--- config.mk ---
export PLATFORM = asap7
export DESIGN_NAME = alu_reg_file_flat
export DESIGN_NICKNAME = d
export VERILOG_FILES = /design/src/rtl/alu_pkg.sv /design/src/rtl/alu_reg_file_if.sv /design/src/rtl/alu_status_flags.sv /design/src/rtl/alu_reg_file.sv /design/src/flat_wrapper.sv
export SDC_FILE = /design/constraint.sdc
export NUM_CORES = 1
export LEC_CHECK = 0
export ABC_CLOCK_PERIOD_IN_PS = 204
export CAP_MARGIN = 20
export CELL_PAD_IN_SITES_DETAIL_PLACEMENT = 0
export CELL_PAD_IN_SITES_GLOBAL_PLACEMENT = 2
export CORE_MARGIN = 1
export CORE_UTILIZATION = 38
export CORNER = TC
export DETAILED_ROUTE_END_ITERATION = 6
export DONT_BUFFER_PORTS = 1
export HOLD_SLACK_MARGIN = 10.0
export PLACE_DENSITY_LB_ADDON = 0.1
export SLEW_MARGIN = 25
export SYNTH_ARGS = -nofsm -noshare
export SYNTH_HDL_FRONTEND = slang
export SYNTH_SLANG_ARGS = --single-unit
--- constraint.sdc ---
# times in ps, capacitances in fF
create_clock -name clk -period 204 [get_ports clk]
set_clock_uncertainty 10 [all_clocks]
set_input_delay 20.4 -clock clk [delete_from_list [all_inputs] [get_ports clk]]
set_output_delay 20.4 -clock clk [all_outputs]
set_load 0.5 [all_outputs]
--- src/rtl/alu_pkg.sv ---
// rtl/alu_pkg.sv - shared datapath constants and ALU_Control opcodes
package alu_pkg;

    localparam int WIDTH    = 16;
    localparam int NUM_REGS = 8;
    localparam int ADDR_W   = $clog2(NUM_REGS);

    // Opcode values are shared with the ALU and the control sequencer.
    typedef enum logic [3:0] {
        ALU_SUB = 4'b0000,
        ALU_ADD = 4'b0001,
        ALU_OR  = 4'b0010,
        ALU_AND = 4'b0011,
        ALU_DEC = 4'b0100,
        ALU_INC = 4'b0101,
        ALU_INV = 4'b0110,
        ALU_LSL = 4'b1000,
        ALU_SLE = 4'b1001,
        ALU_LSR = 4'b1010,
        ALU_ASL = 4'b1100,
        ALU_ASR = 4'b1110
    } alu_control_e;

endpackage

--- src/rtl/alu_reg_file_if.sv ---
// rtl/alu_reg_file_if.sv - register file / flag bus between sequencer (master) and register file (slave)
interface alu_reg_file_if;
    import alu_pkg::*;

    logic              RegWrite;
    logic [ADDR_W-1:0] WriteAddr;
    logic [WIDTH-1:0]  WriteData;
    logic [ADDR_W-1:0] ReadAddrA;
    logic [ADDR_W-1:0] ReadAddrB;
    logic [WIDTH-1:0]  ReadDataA;
    logic [WIDTH-1:0]  ReadDataB;
    logic              FlagWrite;
    logic              OverflowIn;
    logic              ZeroIn;
    logic              FlagClear;
    logic              FlagZero;
    logic              FlagOverflow;
    logic              FlagOverflowSticky;

    modport master (
        output RegWrite, WriteAddr, WriteData, ReadAddrA, ReadAddrB,
        output FlagWrite, OverflowIn, ZeroIn, FlagClear,
        input  ReadDataA, ReadDataB, FlagZero, FlagOverflow, FlagOverflowSticky
    );

    modport slave (
        input  RegWrite, WriteAddr, WriteData, ReadAddrA, ReadAddrB,
        input  FlagWrite, OverflowIn, ZeroIn, FlagClear,
        output ReadDataA, ReadDataB, FlagZero, FlagOverflow, FlagOverflowSticky
    );

endinterface

--- src/rtl/alu_status_flags.sv ---
// rtl/alu_status_flags.sv - ALU Zero/Overflow capture registers with sticky overflow
module alu_status_flags (
    input  logic clk,
    input  logic reset,
    input  logic flag_write,
    input  logic overflow_in,
    input  logic zero_in,
    input  logic flag_clear,
    output logic flag_zero,
    output logic flag_overflow,
    output logic flag_overflow_sticky
);

    always_ff @(posedge clk) begin
        if (reset) begin
            flag_zero            <= 1'b0;
            flag_overflow        <= 1'b0;
            flag_overflow_sticky <= 1'b0;
        end else begin
            if (flag_write) begin
                flag_zero     <= zero_in;
                flag_overflow <= overflow_in;
            end
            // A new overflow outranks a clear arriving in the same cycle.
            flag_overflow_sticky <= (flag_overflow_sticky & ~flag_clear)
                                  | (flag_write & overflow_in);
        end
    end

endmodule

--- src/rtl/alu_reg_file.sv ---
// rtl/alu_reg_file.sv - 8x16 register file with registered ALU operand ports; ALU_REGFILE_BYPASS_EN enables write-to-read forwarding
module alu_reg_file
    import alu_pkg::*;
(
    input  logic          clk,
    input  logic          reset,
    alu_reg_file_if.slave bus
);

    logic [WIDTH-1:0] regs [NUM_REGS];
    logic [WIDTH-1:0] read_a_q, read_b_q;
    logic [WIDTH-1:0] next_a, next_b;
    logic             write_en;

    assign write_en = bus.RegWrite && (bus.WriteAddr != '0);

    always_comb begin
        next_a = regs[bus.ReadAddrA];
        next_b = regs[bus.ReadAddrB];
`ifdef ALU_REGFILE_BYPASS_EN
        if (write_en && (bus.WriteAddr == bus.ReadAddrA)) next_a = bus.WriteData;
        if (write_en && (bus.WriteAddr == bus.ReadAddrB)) next_b = bus.WriteData;
`endif
        // R0 reads as zero regardless of array contents or forwarding.
        if (bus.ReadAddrA == '0) next_a = '0;
        if (bus.ReadAddrB == '0) next_b = '0;
    end

    always_ff @(posedge clk) begin
        if (reset) begin
            for (int i = 0; i < NUM_REGS; i++) regs[i] <= '0;
            read_a_q <= '0;
            read_b_q <= '0;
        end else begin
            if (write_en) regs[bus.WriteAddr] <= bus.WriteData;
            read_a_q <= next_a;
            read_b_q <= next_b;
        end
    end

    assign bus.ReadDataA = read_a_q;
    assign bus.ReadDataB = read_b_q;

    alu_status_flags u_flags (
        .clk                  (clk),
        .reset                (reset),
        .flag_write           (bus.FlagWrite),
        .overflow_in          (bus.OverflowIn),
        .zero_in              (bus.ZeroIn),
        .flag_clear           (bus.FlagClear),
        .flag_zero            (bus.FlagZero),
        .flag_overflow        (bus.FlagOverflow),
        .flag_overflow_sticky (bus.FlagOverflowSticky)
    );

endmodule

--- src/flat_wrapper.sv ---
// flat-port wrapper written by rule: the top's interface ports become plain ports
module alu_reg_file_flat import alu_pkg::*;
  (clk, reset, bus_RegWrite, bus_WriteAddr, bus_WriteData, bus_ReadAddrA, bus_ReadAddrB, bus_FlagWrite, bus_OverflowIn, bus_ZeroIn, bus_FlagClear, bus_ReadDataA, bus_ReadDataB, bus_FlagZero, bus_FlagOverflow, bus_FlagOverflowSticky);
  alu_reg_file_if bus_i ();
  input  logic clk;
  input  logic reset;
  input wire logic [$bits(bus_i.RegWrite)-1:0] bus_RegWrite;
  input wire logic [$bits(bus_i.WriteAddr)-1:0] bus_WriteAddr;
  input wire logic [$bits(bus_i.WriteData)-1:0] bus_WriteData;
  input wire logic [$bits(bus_i.ReadAddrA)-1:0] bus_ReadAddrA;
  input wire logic [$bits(bus_i.ReadAddrB)-1:0] bus_ReadAddrB;
  input wire logic [$bits(bus_i.FlagWrite)-1:0] bus_FlagWrite;
  input wire logic [$bits(bus_i.OverflowIn)-1:0] bus_OverflowIn;
  input wire logic [$bits(bus_i.ZeroIn)-1:0] bus_ZeroIn;
  input wire logic [$bits(bus_i.FlagClear)-1:0] bus_FlagClear;
  output wire logic [$bits(bus_i.ReadDataA)-1:0] bus_ReadDataA;
  output wire logic [$bits(bus_i.ReadDataB)-1:0] bus_ReadDataB;
  output wire logic [$bits(bus_i.FlagZero)-1:0] bus_FlagZero;
  output wire logic [$bits(bus_i.FlagOverflow)-1:0] bus_FlagOverflow;
  output wire logic [$bits(bus_i.FlagOverflowSticky)-1:0] bus_FlagOverflowSticky;
  assign bus_i.RegWrite = bus_RegWrite;
  assign bus_i.WriteAddr = bus_WriteAddr;
  assign bus_i.WriteData = bus_WriteData;
  assign bus_i.ReadAddrA = bus_ReadAddrA;
  assign bus_i.ReadAddrB = bus_ReadAddrB;
  assign bus_i.FlagWrite = bus_FlagWrite;
  assign bus_i.OverflowIn = bus_OverflowIn;
  assign bus_i.ZeroIn = bus_ZeroIn;
  assign bus_i.FlagClear = bus_FlagClear;
  assign bus_ReadDataA = bus_i.ReadDataA;
  assign bus_ReadDataB = bus_i.ReadDataB;
  assign bus_FlagZero = bus_i.FlagZero;
  assign bus_FlagOverflow = bus_i.FlagOverflow;
  assign bus_FlagOverflowSticky = bus_i.FlagOverflowSticky;
  alu_reg_file u_core (.clk(clk), .reset(reset), .bus(bus_i));
endmodule
# Yosys cells after proc, flatten, opt, wreduce, memory -nomap -nowiden
# Memories as Yosys holds them, arrays and structs flattened. A register that Yosys moved wholly into a read port is not among the register bits.
# Cells that the tools add are included.
op_classes:
  add_sub_neg: 0
  mul: 0
  n_div: 0
  order_cmp: 0
  eq_ne: 0
  shifts: 0
  mux: 8
  n_bitwise: 4
  n_reduce_logical: 7
ops:
  columns: ["cell", "count"]
  rows:
  - ["$mux 16", 1]
  - ["$reduce_or 16->1", 1]
  - ["$logic_not 3->1", 2]
  - ["$mux 1", 6]
  - ["$reduce_or 2->1", 2]
  - ["$mux 3", 1]
  - ["$reduce_bool 3->1", 1]
  - ["$and 1x1->1", 2]
  - ["$logic_and 1x1->1", 1]
  - ["$not 1->1", 1]
  - ["$or 1x1->1", 1]
word_totals:
  reg_bits: 3
  latch_bits: 0
  ram_bits: 128
  mem_bits_ro: 0
  input_bits: 32
  word_cells: 23
  n_memories: 1
mem_list:
  columns: ["name", "words", "width", "read_ports", "rd_clocked_by_memory_dff", "write_ports", "line", "rtl"]
  rows:
  - ["u_core.regs", 8, 16, 2, 2, 8, "alu_reg_file.sv:10", "logic [WIDTH-1:0] regs [NUM_REGS];"]

# Logic depth before layout (Yosys ltp)
# Gate-level depths: netlist of the first run.
depth:
  depth_word: 7
  depth_mapped: 7

# Hierarchy
# A second synthesis of the first run with hierarchy kept.
hier_totals:
  hier_cells: 818
  hier_area_um2: 109.554
by_module_without_submodules:
  columns: ["module", "n_inst", "cells_each", "area_per_inst_um2", "seq_area_each_um2"]
  rows:
  - ["alu_reg_file", 1, 804, 107.761, 41.990]
  - ["alu_status_flags", 1, 14, 1.793, 0.875]

# Worst setup path after synthesis of the first run
# No wires, ideal clock.
synth_timing:
  kind: "input -> register"
  startpoint: "input bus_ReadAddrA[1]"
  endpoint: "register u_core.read_a_q[4] (netlist: u_core.bus.ReadDataA[4]), read port of u_core.regs"
  setup_time_ps: 20.3
  arrival_ps: 177.4
  t_required_ps: 173.7
  setup_slack_ps: -3.7
  cell_stages: 7
  n_path_buf: 3
  cell_sequence: "BUFx4f > INVx6 > OR3x1 > BUFx6f > BUFx12f > OAI21x1 > OA222x2"
synth_via:
  elab_chain_len: 2
synth_rtl:
  columns: ["item", "line", "rtl"]
  rows:
  - ["from (decl)", "flat_wrapper.sv:10", "input wire logic [$bits(bus_i.ReadAddrA)-1:0] bus_ReadAddrA;"]
  - ["$logic_not 3->1", "alu_reg_file.sv:25", "if (bus.ReadAddrA == '0) next_a = '0;"]
  - ["$reduce_or 2->1 (no line)", null, null]
  - ["to (decl)", "alu_reg_file.sv:11", "logic [WIDTH-1:0] read_a_q, read_b_q;"]
# Several ways; a longest one is shown, not always the timed one.
# A chain may end at the register's enable or synchronous reset.

# Final worst setup path of the first run
layout_timing:
  startpoint: "input bus_ReadAddrB[0]"
  endpoint: "register u_core.read_b_q[2] (netlist: u_core.bus.ReadDataB[2]), read port of u_core.regs"
layout_via:
  elab_chain_len: 2
layout_rtl:
  columns: ["item", "line", "rtl"]
  rows:
  - ["from (decl)", "flat_wrapper.sv:11", "input wire logic [$bits(bus_i.ReadAddrB)-1:0] bus_ReadAddrB;"]
  - ["$logic_not 3->1", "alu_reg_file.sv:26", "if (bus.ReadAddrB == '0) next_b = '0;"]
  - ["$reduce_or 2->1 (no line)", null, null]
  - ["to (decl)", "alu_reg_file.sv:11", null]
# Several ways; a longest one is shown, not always the timed one.

==> results of run 1 <==
## cells in the final DEF (no fill, tap or decap), drive strengths merged
master,count
OA222,32
OA21,178
OAI21,144
AND2,2
NAND2,105
NOR2,2
BUF,359
DFFHQN,147
INV,102
OR5,5
OR3,2
OR4,2
OA211,33
## flip-flops by register name, indices dropped and copies added (netlist names)
signal and flops:
u_core.bus.ReadDataA 16, u_core.bus.ReadDataB 16, u_core.regs 112, u_core.u_flags.flag_overflow 1, u_core.u_flags.flag_overflow_sticky 1, u_core.u_flags.flag_zero 1
## routing by layer
layer  up-vias  GRT usage [%]
M7           -              0
M6           0              0
M5           2           2.15
M4          72           2.22
M3         386           18.9
M2        4872           21.1
M1        3402              -
## critical path, cell delays in order
cell and delay [ps]:
BUFx8 46, INVx5 17, OR3x1 30, BUFx2 23, BUFx6f 24, OAI21x1 14, BUFx2 20, OA222x2 32
## synth_stat cells (all sizes together)
library cell	instances
NOR2	2
DFFHQN	147
BUF	73
INV	95
OA222	32
OR3	2
AND2	2
NAND2	105
OA21	178
OAI21	144
OR5	5
OR4	2
OA211	33
## power by group through the flow
stage	logic (W)	clock network, W	registers, W
finish	0.000339	0.000771	0.000946
CTS	0.000263	0.000778	0.000947
detailed placement	0.000209	0	0.000973
floorplan	0.000217	0	0.000967
global placement	0.000207	0	0.000973
global route	0.000356	0.000806	0.000947
## worst max-delay path by stage
stage / slack, ps / startpoint / depth (start not counted) / end
2_1_floorplan: 1 / bus_ReadAddrB[0] / 7 / u_core.bus.ReadDataB[3]
3_3_place_gp: -2 / reset / 4 / u_core.bus.ReadDataB[8]
3_5_place_dp: -3 / bus_RegWrite / 5 / u_core.regs[4][7]
4_1_cts: 15 / u_core.bus.ReadDataA[1] / 1 / bus_ReadDataA[1]
5_1_grt: 10 / u_core.bus.ReadDataA[15] / 1 / bus_ReadDataA[15]
6_report: 8 / bus_ReadAddrB[0] / 8 / u_core.bus.ReadDataB[2]
## metrics by stage
| step | TNS (ps) | cell area [um^2] | cells |
|---|---|---|---|
| 6_report | 0 | 137 | 1237 |
| 5_1_grt | 0 | 137 | 1237 |
| 4_1_cts | 0 | 129 | 1124 |
| 3_5_place_dp | -12.1 | 110 | 905 |
| 3_3_place_gp | -5.01 | 110 | 905 |
| 2_1_floorplan | 0 | 109 | 820 |
## area by class of cell
type,count,area (um^2),area share (%)
tap,124,3.62,2.63
clock inverter,7,0.569,0.414
clock buffer,23,4.20,3.06
multi-input combinational,505,55.0,40.1
timing repair buffer,336,26.7,19.5
inverter,95,4.30,3.13
sequential,147,42.9,31.2
## cell families (layout without fill, tap and decap cells)
kind of cell	Yosys count	count (layout)	share of synthesized area, %
compound gates	387	387	40.9
buf+inv	168	461	9.95
flops	147	147	39.4
simple gates	118	118	9.76
==> impl_metrics.env, run 1 <==
export IMPL_n_fill_cell=1553
export IMPL_cts_resized=0
export IMPL_clk_path_buf_depth=2
export IMPL_sw_frac_of_total_pct=26.2
export IMPL_power_leakage_nw=142
export IMPL_drive_above_1_share_pct=55.3
export IMPL_syn_area_um2=109
export IMPL_ctsHoldBuffers=189
export IMPL_antenna_cells=0
export IMPL_power_frac_clock_pct=37.5
export IMPL_setup_violations=0
export IMPL_syn_avg_cell_area_um2=0.133
export IMPL_worstPathArrival_ps=251
export IMPL_m3_length_mm=1.43
export IMPL_pwr_share_seq_pct=46.0
export IMPL_ir_worst_vdd_v=0.00508
export IMPL_core_region_area_um2=282
export IMPL_holdPathStages=3
export IMPL_ant_nets=0
export IMPL_dr_first_iter_drc_count=161
export IMPL_port_buffers=0
export IMPL_r2r_start="u_core.regs[3][1]"
export IMPL_grt_pass1_wl_mm=4.10
export IMPL_worst_r2r_endpoint="u_core.bus.ReadDataA[1]"
export IMPL_p_sw_w=0.000538
export IMPL_die_h_um=18.9
export IMPL_htree_num_levels=4
export IMPL_timing_worst_setup_path_type="in2reg"
export IMPL_yosysWarningCount=1
export IMPL_die_w_um=18.9
export IMPL_min_from="bus_ReadAddrA[0]"
export IMPL_powerDensity_nw_per_um2=15000
export IMPL_grt_start_max_net_pins=125
export IMPL_p_int_w=0.00152
export IMPL_rsz0062_at_grt="no"
export IMPL_start_util_pct=38.5
export IMPL_cp_required_ps=259
export IMPL_dp_slack_ps=-3.00
export IMPL_setup_ws_ps=7.71
export IMPL_synth_area_leaders="DFFHQNx1 39%, OA21x2 17%, OAI21x1 15%"
export IMPL_num_io_pins=67
export IMPL_dr_pass1_iters=4
export IMPL_tightest_slew_ps=133
export IMPL_crit_fanout=71
export IMPL_period_minus_slack_ps=196
export IMPL_drv_cap=0
export IMPL_synth_top_area_cell="DFFHQNx1"
export IMPL_grt_overflow=0
export IMPL_m2_length_mm=1.17
export IMPL_power_w=0.00206
export IMPL_grt_pass1_vias=7544
export IMPL_vias=8734
export IMPL_hold_slack_ps=11.9
export IMPL_finalNetCount=1134
export IMPL_cts_sinks=147
export IMPL_slew_viol_final=0
export IMPL_grt_total_usage_pct=9.15
export IMPL_outcome="finished, final reports clean"
export IMPL_syn2layout_area_growth_pct=26.3
export IMPL_worst_setup_path_start_kind="input port"
export IMPL_relSlewSlack_pct=58.4
export IMPL_drc=0
export IMPL_hold_class="in2reg"
export IMPL_top_layer="M6"
export IMPL_dieArea_um2=358
export IMPL_hold_violations=0
export IMPL_finalCritPeriodShare_pct=96.2
export IMPL_ys_types=21
export IMPL_reg2reg_slack_ps=16
export IMPL_post_dp_hpwl_mm=1.78
export IMPL_cts_root_buf="BUFx4"
export IMPL_finalWirelength_mm=2.83
export IMPL_cts_setup_buffers=0
export IMPL_min_to="u_core.bus.ReadDataA[0]"
export IMPL_yosysTopAreaCellShare_pct=39.4
export IMPL_synth_seq_cells=147
export IMPL_seq_area_frac_synth_pct=39.4
export IMPL_end_kind="flop"
export IMPL_syn_nets=852
export IMPL_dr_wl_m4_um=162
export IMPL_p_comb_share_pct=16.5
export IMPL_worstSkewPairLatency_ps=85
export IMPL_vias_per_cell=7.06
export IMPL_numCtsBuffers=17
export IMPL_place_gp_congestion=0.559
export IMPL_rr_worst_depth=4
export IMPL_clk_pin_slew_ps=15
export IMPL_syn_inst=820
export IMPL_wl_per_cell_um=2.29
export IMPL_cts_tree="built"
export IMPL_finish_utilization_pct=48.7
export IMPL_max_freq_mhz=5090
export IMPL_fp_row_count=62
Note: power is estimated with default switching activity, not from simulation.
==> run 2, diff against run 1 <==
Settings changed: CELL_PAD_IN_SITES_DETAIL_PLACEMENT 0 to default, CELL_PAD_IN_SITES_GLOBAL_PLACEMENT 2 to default, CORE_UTILIZATION 38 to 40, PLACE_DENSITY_LB_ADDON 0.1 to default.
==> impl_metrics.env, run 2 (synthesized netlist as in run 1, its figures left out) <==
export IMPL_grt_pass1_vias=7569
export IMPL_slew_viol_final=0
export IMPL_cts_tree="built"
export IMPL_top_register="u_core.regs"
export IMPL_vias=8989
export IMPL_die_w_um=18.5
export IMPL_drv_cap=0
export IMPL_worst_r2r_endpoint="u_core.bus.ReadDataB[1]"
export IMPL_period_minus_slack_ps=200
export IMPL_cts_root_buf="BUFx4"
export IMPL_final_cell_mix="337 x BUFx2, 178 x OA21x2, 147 x DFFHQNx1"
export IMPL_max_freq_mhz=5010
export IMPL_grt_start_max_net_pins=125
export IMPL_die_h_um=18.5
export IMPL_end_kind="flop"
export IMPL_start_util_pct=40.9
export IMPL_worst_setup_path_start_kind="input port"
export IMPL_grt_total_usage_pct=9.09
export IMPL_core_region_area_um2=266
export IMPL_hold_violations=0
export IMPL_cp_required_ps=260
export IMPL_worstPathArrival_ps=256
export IMPL_place_gp_congestion=0.581
export IMPL_cts_setup_buffers=0
export IMPL_finalWirelength_mm=2.74
export IMPL_r2r_start="u_core.regs[7][1]"
export IMPL_fin_tns_setup_ps=0
export IMPL_hold_class="in2reg"
export IMPL_drive_above_1_share_pct=56.9
export IMPL_dr_first_iter_drc_count=187
export IMPL_rr_worst_depth=5
export IMPL_hold_slack_ps=10.0
export IMPL_port_buffers=0
export IMPL_power_leakage_nw=146
export IMPL_antenna_cells=0
export IMPL_syn2layout_area_growth_pct=29.4
export IMPL_max_stage_delay_ps=44
export IMPL_numCtsBuffers=17
export IMPL_dieArea_um2=342
export IMPL_wl_per_cell_um=2.15
export IMPL_final_common_cell="BUFx2"
export IMPL_cts_sinks=147
export IMPL_num_io_pins=67
export IMPL_clk_pin_slew_ps=18
export IMPL_grt_pass1_wl_mm=3.96
export IMPL_finish_utilization_pct=52.9
export IMPL_crit_fanout=71
export IMPL_largest_register_ffs=112
export IMPL_min_from="bus_OverflowIn"
export IMPL_vias_per_cell=7.06
export IMPL_grt_overflow=0
export IMPL_finalNetCount=1172
export IMPL_htree_num_levels=4
export IMPL_fp_row_count=60
export IMPL_rsz0062_at_grt="no"
export IMPL_post_dp_hpwl_mm=1.68
export IMPL_path_cells="BUFx2, BUFx8, INVx5, OR3x1, BUFx6f, OAI21x1, BUFx2, OA222x2"
export IMPL_ctsHoldBuffers=188
export IMPL_setup_violations=0
export IMPL_path_common_cell="BUFx2"
export IMPL_worstSkewPairLatency_ps=86
export IMPL_relSlewSlack_pct=33.9
export IMPL_reg2reg_slack_ps=5
export IMPL_outcome="finished, final reports clean"
export IMPL_clk_path_buf_depth=2
export IMPL_tightest_slew_ps=211
export IMPL_holdPathStages=7
export IMPL_cts_resized=0
export IMPL_ir_worst_vdd_v=0.00621
export IMPL_ant_nets=0
export IMPL_slowest_stage="BUFx8"
export IMPL_min_to="u_core.u_flags.flag_overflow"
export IMPL_powerDensity_nw_per_um2=15400
export IMPL_drc=0
export IMPL_finalCritPeriodShare_pct=97.9
export IMPL_dr_pass1_iters=4
export IMPL_timing_worst_setup_path_type="in2reg"
run 2: critical path: cells and delay by family:
family	cells	cell delay, ps
AOI/OAI and AO/OA	2	46
and+or+nand+nor	1	38
buffers and inverters	5	127
run 2: layout make-up:
| cell class | count | area (um^2) |
|---|---|---|
| clock buffer | 21 | 4.56 |
| inverter | 95 | 4.30 |
| clock inverter | 11 | 1.25 |
| tap | 120 | 3.50 |
| fill | 1357 | 125 |
| multi-input combinational | 505 | 55.0 |
| sequential | 147 | 42.9 |
| timing repair buffer | 374 | 29.1 |
run 2: worst max path at each step:
stage	from	endpoint	slack, ps
detailed placement	bus_RegWrite	u_core.regs[4][8]	-3
CTS	u_core.bus.ReadDataA[11]	bus_ReadDataA[11]	15
global placement	bus_RegWrite	u_core.regs[4][8]	-0.5
floorplan	bus_ReadAddrB[0]	u_core.bus.ReadDataB[3]	1
global route	u_core.regs[7][2]	u_core.regs[7][2]	2
finish	bus_ReadAddrB[0]	u_core.bus.ReadDataB[5]	4
run 2: stage by stage:
stage          instances  worst slack [ps]  power (W)  instance area [um^2]
2_1_floorplan        820              1.28    0.00118                   109
3_3_place_gp         901            -0.528    0.00118                   110
3_5_place_dp         901             -2.75    0.00118                   110
4_1_cts             1121              14.5    0.00208                   129
5_1_grt             1273              1.72    0.00222                   141
6_report            1273              4.35    0.00217                   141
run 2: metal layers:
layer  vias up  global-route usage [%]  wire, um
M1        3480                       -         -
M2        4913                    20.0      1000
M3         501                    19.4      1420
M4          91                    2.59       239
M5           2                    2.09        71
M6           2                       0         0
M7           -                       0         2
run 2: power by group:
group	leakage (nW)	internal, W	switching [W]
Combinational	105	0.000185	0.000161
Sequential	32.7	0.000910	0.0000351
Clock	8.17	0.000499	0.000380
Total	146	0.00159	0.000577
==> run 3, diff against run 2 <==
Settings changed: ABC_CLOCK_PERIOD_IN_PS 204 to 220.
Clock period 204 ps to 220 ps, I/O delays scaled along.
==> impl_metrics.env, run 3 (synthesized netlist as in run 1, its figures left out) <==
export IMPL_grt_start_max_net_pins=125
export IMPL_relSlewSlack_pct=35.1
export IMPL_startpoint="bus_WriteAddr[2]"
export IMPL_finish_utilization_pct=52.8
export IMPL_min_to="u_core.regs[6][3]"
export IMPL_cts_setup_buffers=0
export IMPL_path_common_cell="BUFx2"
export IMPL_grt_pass1_wl_mm=3.97
export IMPL_die_h_um=18.5
export IMPL_slowest_stage="OR4x1"
export IMPL_antenna_cells=0
export IMPL_largest_register_ffs=112
export IMPL_ir_worst_vdd_v=0.00548
export IMPL_fp_row_count=60
export IMPL_finalWirelength_mm=2.73
export IMPL_powerDensity_nw_per_um2=13900
export IMPL_worst_setup_path_start_kind="input port"
export IMPL_crit_fanout=8
export IMPL_cts_tree="built"
export IMPL_timing_worst_setup_path_type="in2reg"
export IMPL_max_stage_delay_ps=45
export IMPL_hold_violations=0
export IMPL_core_region_area_um2=266
export IMPL_drc=0
export IMPL_dieArea_um2=342
export IMPL_rsz0062_at_grt="no"
export IMPL_vias_per_cell=7.01
export IMPL_dp_slack_ps=8.12
export IMPL_worstPathArrival_ps=274
export IMPL_finalNetCount=1182
export IMPL_final_common_cell="BUFx2"
export IMPL_vias=8990
export IMPL_rr_worst_depth=7
export IMPL_cp_required_ps=277
export IMPL_grt_total_usage_pct=9.14
export IMPL_reg2reg_slack_ps=5
export IMPL_crit_buf_inv=8
export IMPL_fin_cells=1282
export IMPL_hold_slack_ps=9.63
export IMPL_grt_overflow=0
export IMPL_finalCritPeriodShare_pct=98.9
export IMPL_top_register="u_core.regs"
export IMPL_holdPathStages=5
export IMPL_r2r_start="u_core.regs[7][0]"
export IMPL_dr_first_iter_drc_count=211
export IMPL_drive_above_1_share_pct=57.2
export IMPL_place_gp_congestion=0.548
export IMPL_dr_pass1_iters=4
export IMPL_htree_num_levels=4
export IMPL_clk_pin_slew_ps=15
export IMPL_period_minus_slack_ps=218
export IMPL_crit_family="buffers and inverters"
export IMPL_cts_root_buf="BUFx4"
export IMPL_outcome="finished, final reports clean"
export IMPL_placed_cells=894
export IMPL_slew_viol_final=0
export IMPL_worstSkewPairLatency_ps=88
export IMPL_drv_cap=0
export IMPL_wl_per_cell_um=2.13
export IMPL_cts_sinks=147
export IMPL_final_cell_mix="356 x BUFx2, 178 x OA21x2, 147 x DFFHQNx1"
export IMPL_cts_resized=0
export IMPL_setup_violations=0
export IMPL_max_freq_mhz=4600
export IMPL_die_w_um=18.5
export IMPL_syn2layout_area_growth_pct=29.3
export IMPL_power_leakage_nw=147
export IMPL_end_kind="flop"
export IMPL_port_buffers=0
export IMPL_fin_tns_setup_ps=0
export IMPL_post_dp_hpwl_mm=1.64
export IMPL_start_util_pct=40.9
export IMPL_ant_nets=0
export IMPL_hold_class="in2reg"
export IMPL_ctsHoldBuffers=187
export IMPL_setup_ws_ps=2.46
export IMPL_worst_r2r_endpoint="u_core.regs[7][0]"
export IMPL_clk_path_buf_depth=2
export IMPL_path_cells="BUFx2, NAND2x1, OR4x1, BUFx2, BUFx3, OAI21x1, BUFx2, BUFx2, BUFx2, OA21x2, BUFx2, BUFx2"
export IMPL_tightest_slew_ps=208
export IMPL_min_from="reset"
export IMPL_grt_pass1_vias=7802
export IMPL_num_io_pins=67
export IMPL_numCtsBuffers=17
run 3: changes by cell type in the layout (fill, tap and decap cells not counted), sizes merged:
cell,before,now
BUF,395,409
INV,105,101
CKINVDC,1,0
run 3: area by class of cell:
class | instances | area (um^2)
well taps | 120 | 3.50
clock buffers | 25 | 4.71
repair buffers | 384 | 29.7
multi-input cells | 505 | 55.0
clock inverters | 6 | 0.467
fillers | 1330 | 125
inverters | 95 | 4.29
flip-flops and latches | 147 | 42.9
run 3: where the power goes:
group          switching [W]  leakage, nW  internal, W
registers          0.0000324         32.7     0.000845
logic               0.000148          106     0.000172
clock network       0.000313         7.42     0.000445
total               0.000494          147      0.00146
run 3: metal layers:
layer	vias up	wire [um]	track usage (%)
M7	-	0	0
M6	0	0	0
M5	0	66	2.56
M4	74	242	2.38
M3	486	1410	19.6
M2	4931	1010	19.8
M1	3499	-	-
run 3: worst max-delay path by stage:
stage	to	slack (ps)	cells after the start
after floorplan	u_core.bus.ReadDataA[4]	11	7
after global placement	u_core.bus.ReadDataB[7]	12	5
after detailed placement	u_core.bus.ReadDataB[14]	8	5
after CTS	bus_ReadDataA[11]	30	1
after global routing	u_core.regs[7][0]	2	7
final	u_core.regs[7][0]	2	12
run 3: tightest hold or removal path, delay by kind of cell:
family                 cells  cell delay [ps]
AOI/OAI and AO/OA          2               29
buffers and inverters      3               61
run 3: stage by stage:
step	cell area, um^2	power [W]
floorplan	109	0.00110
global placement	109	0.00109
detailed placement	109	0.00109
CTS	128	0.00188
global route	141	0.00200
finish	141	0.00196
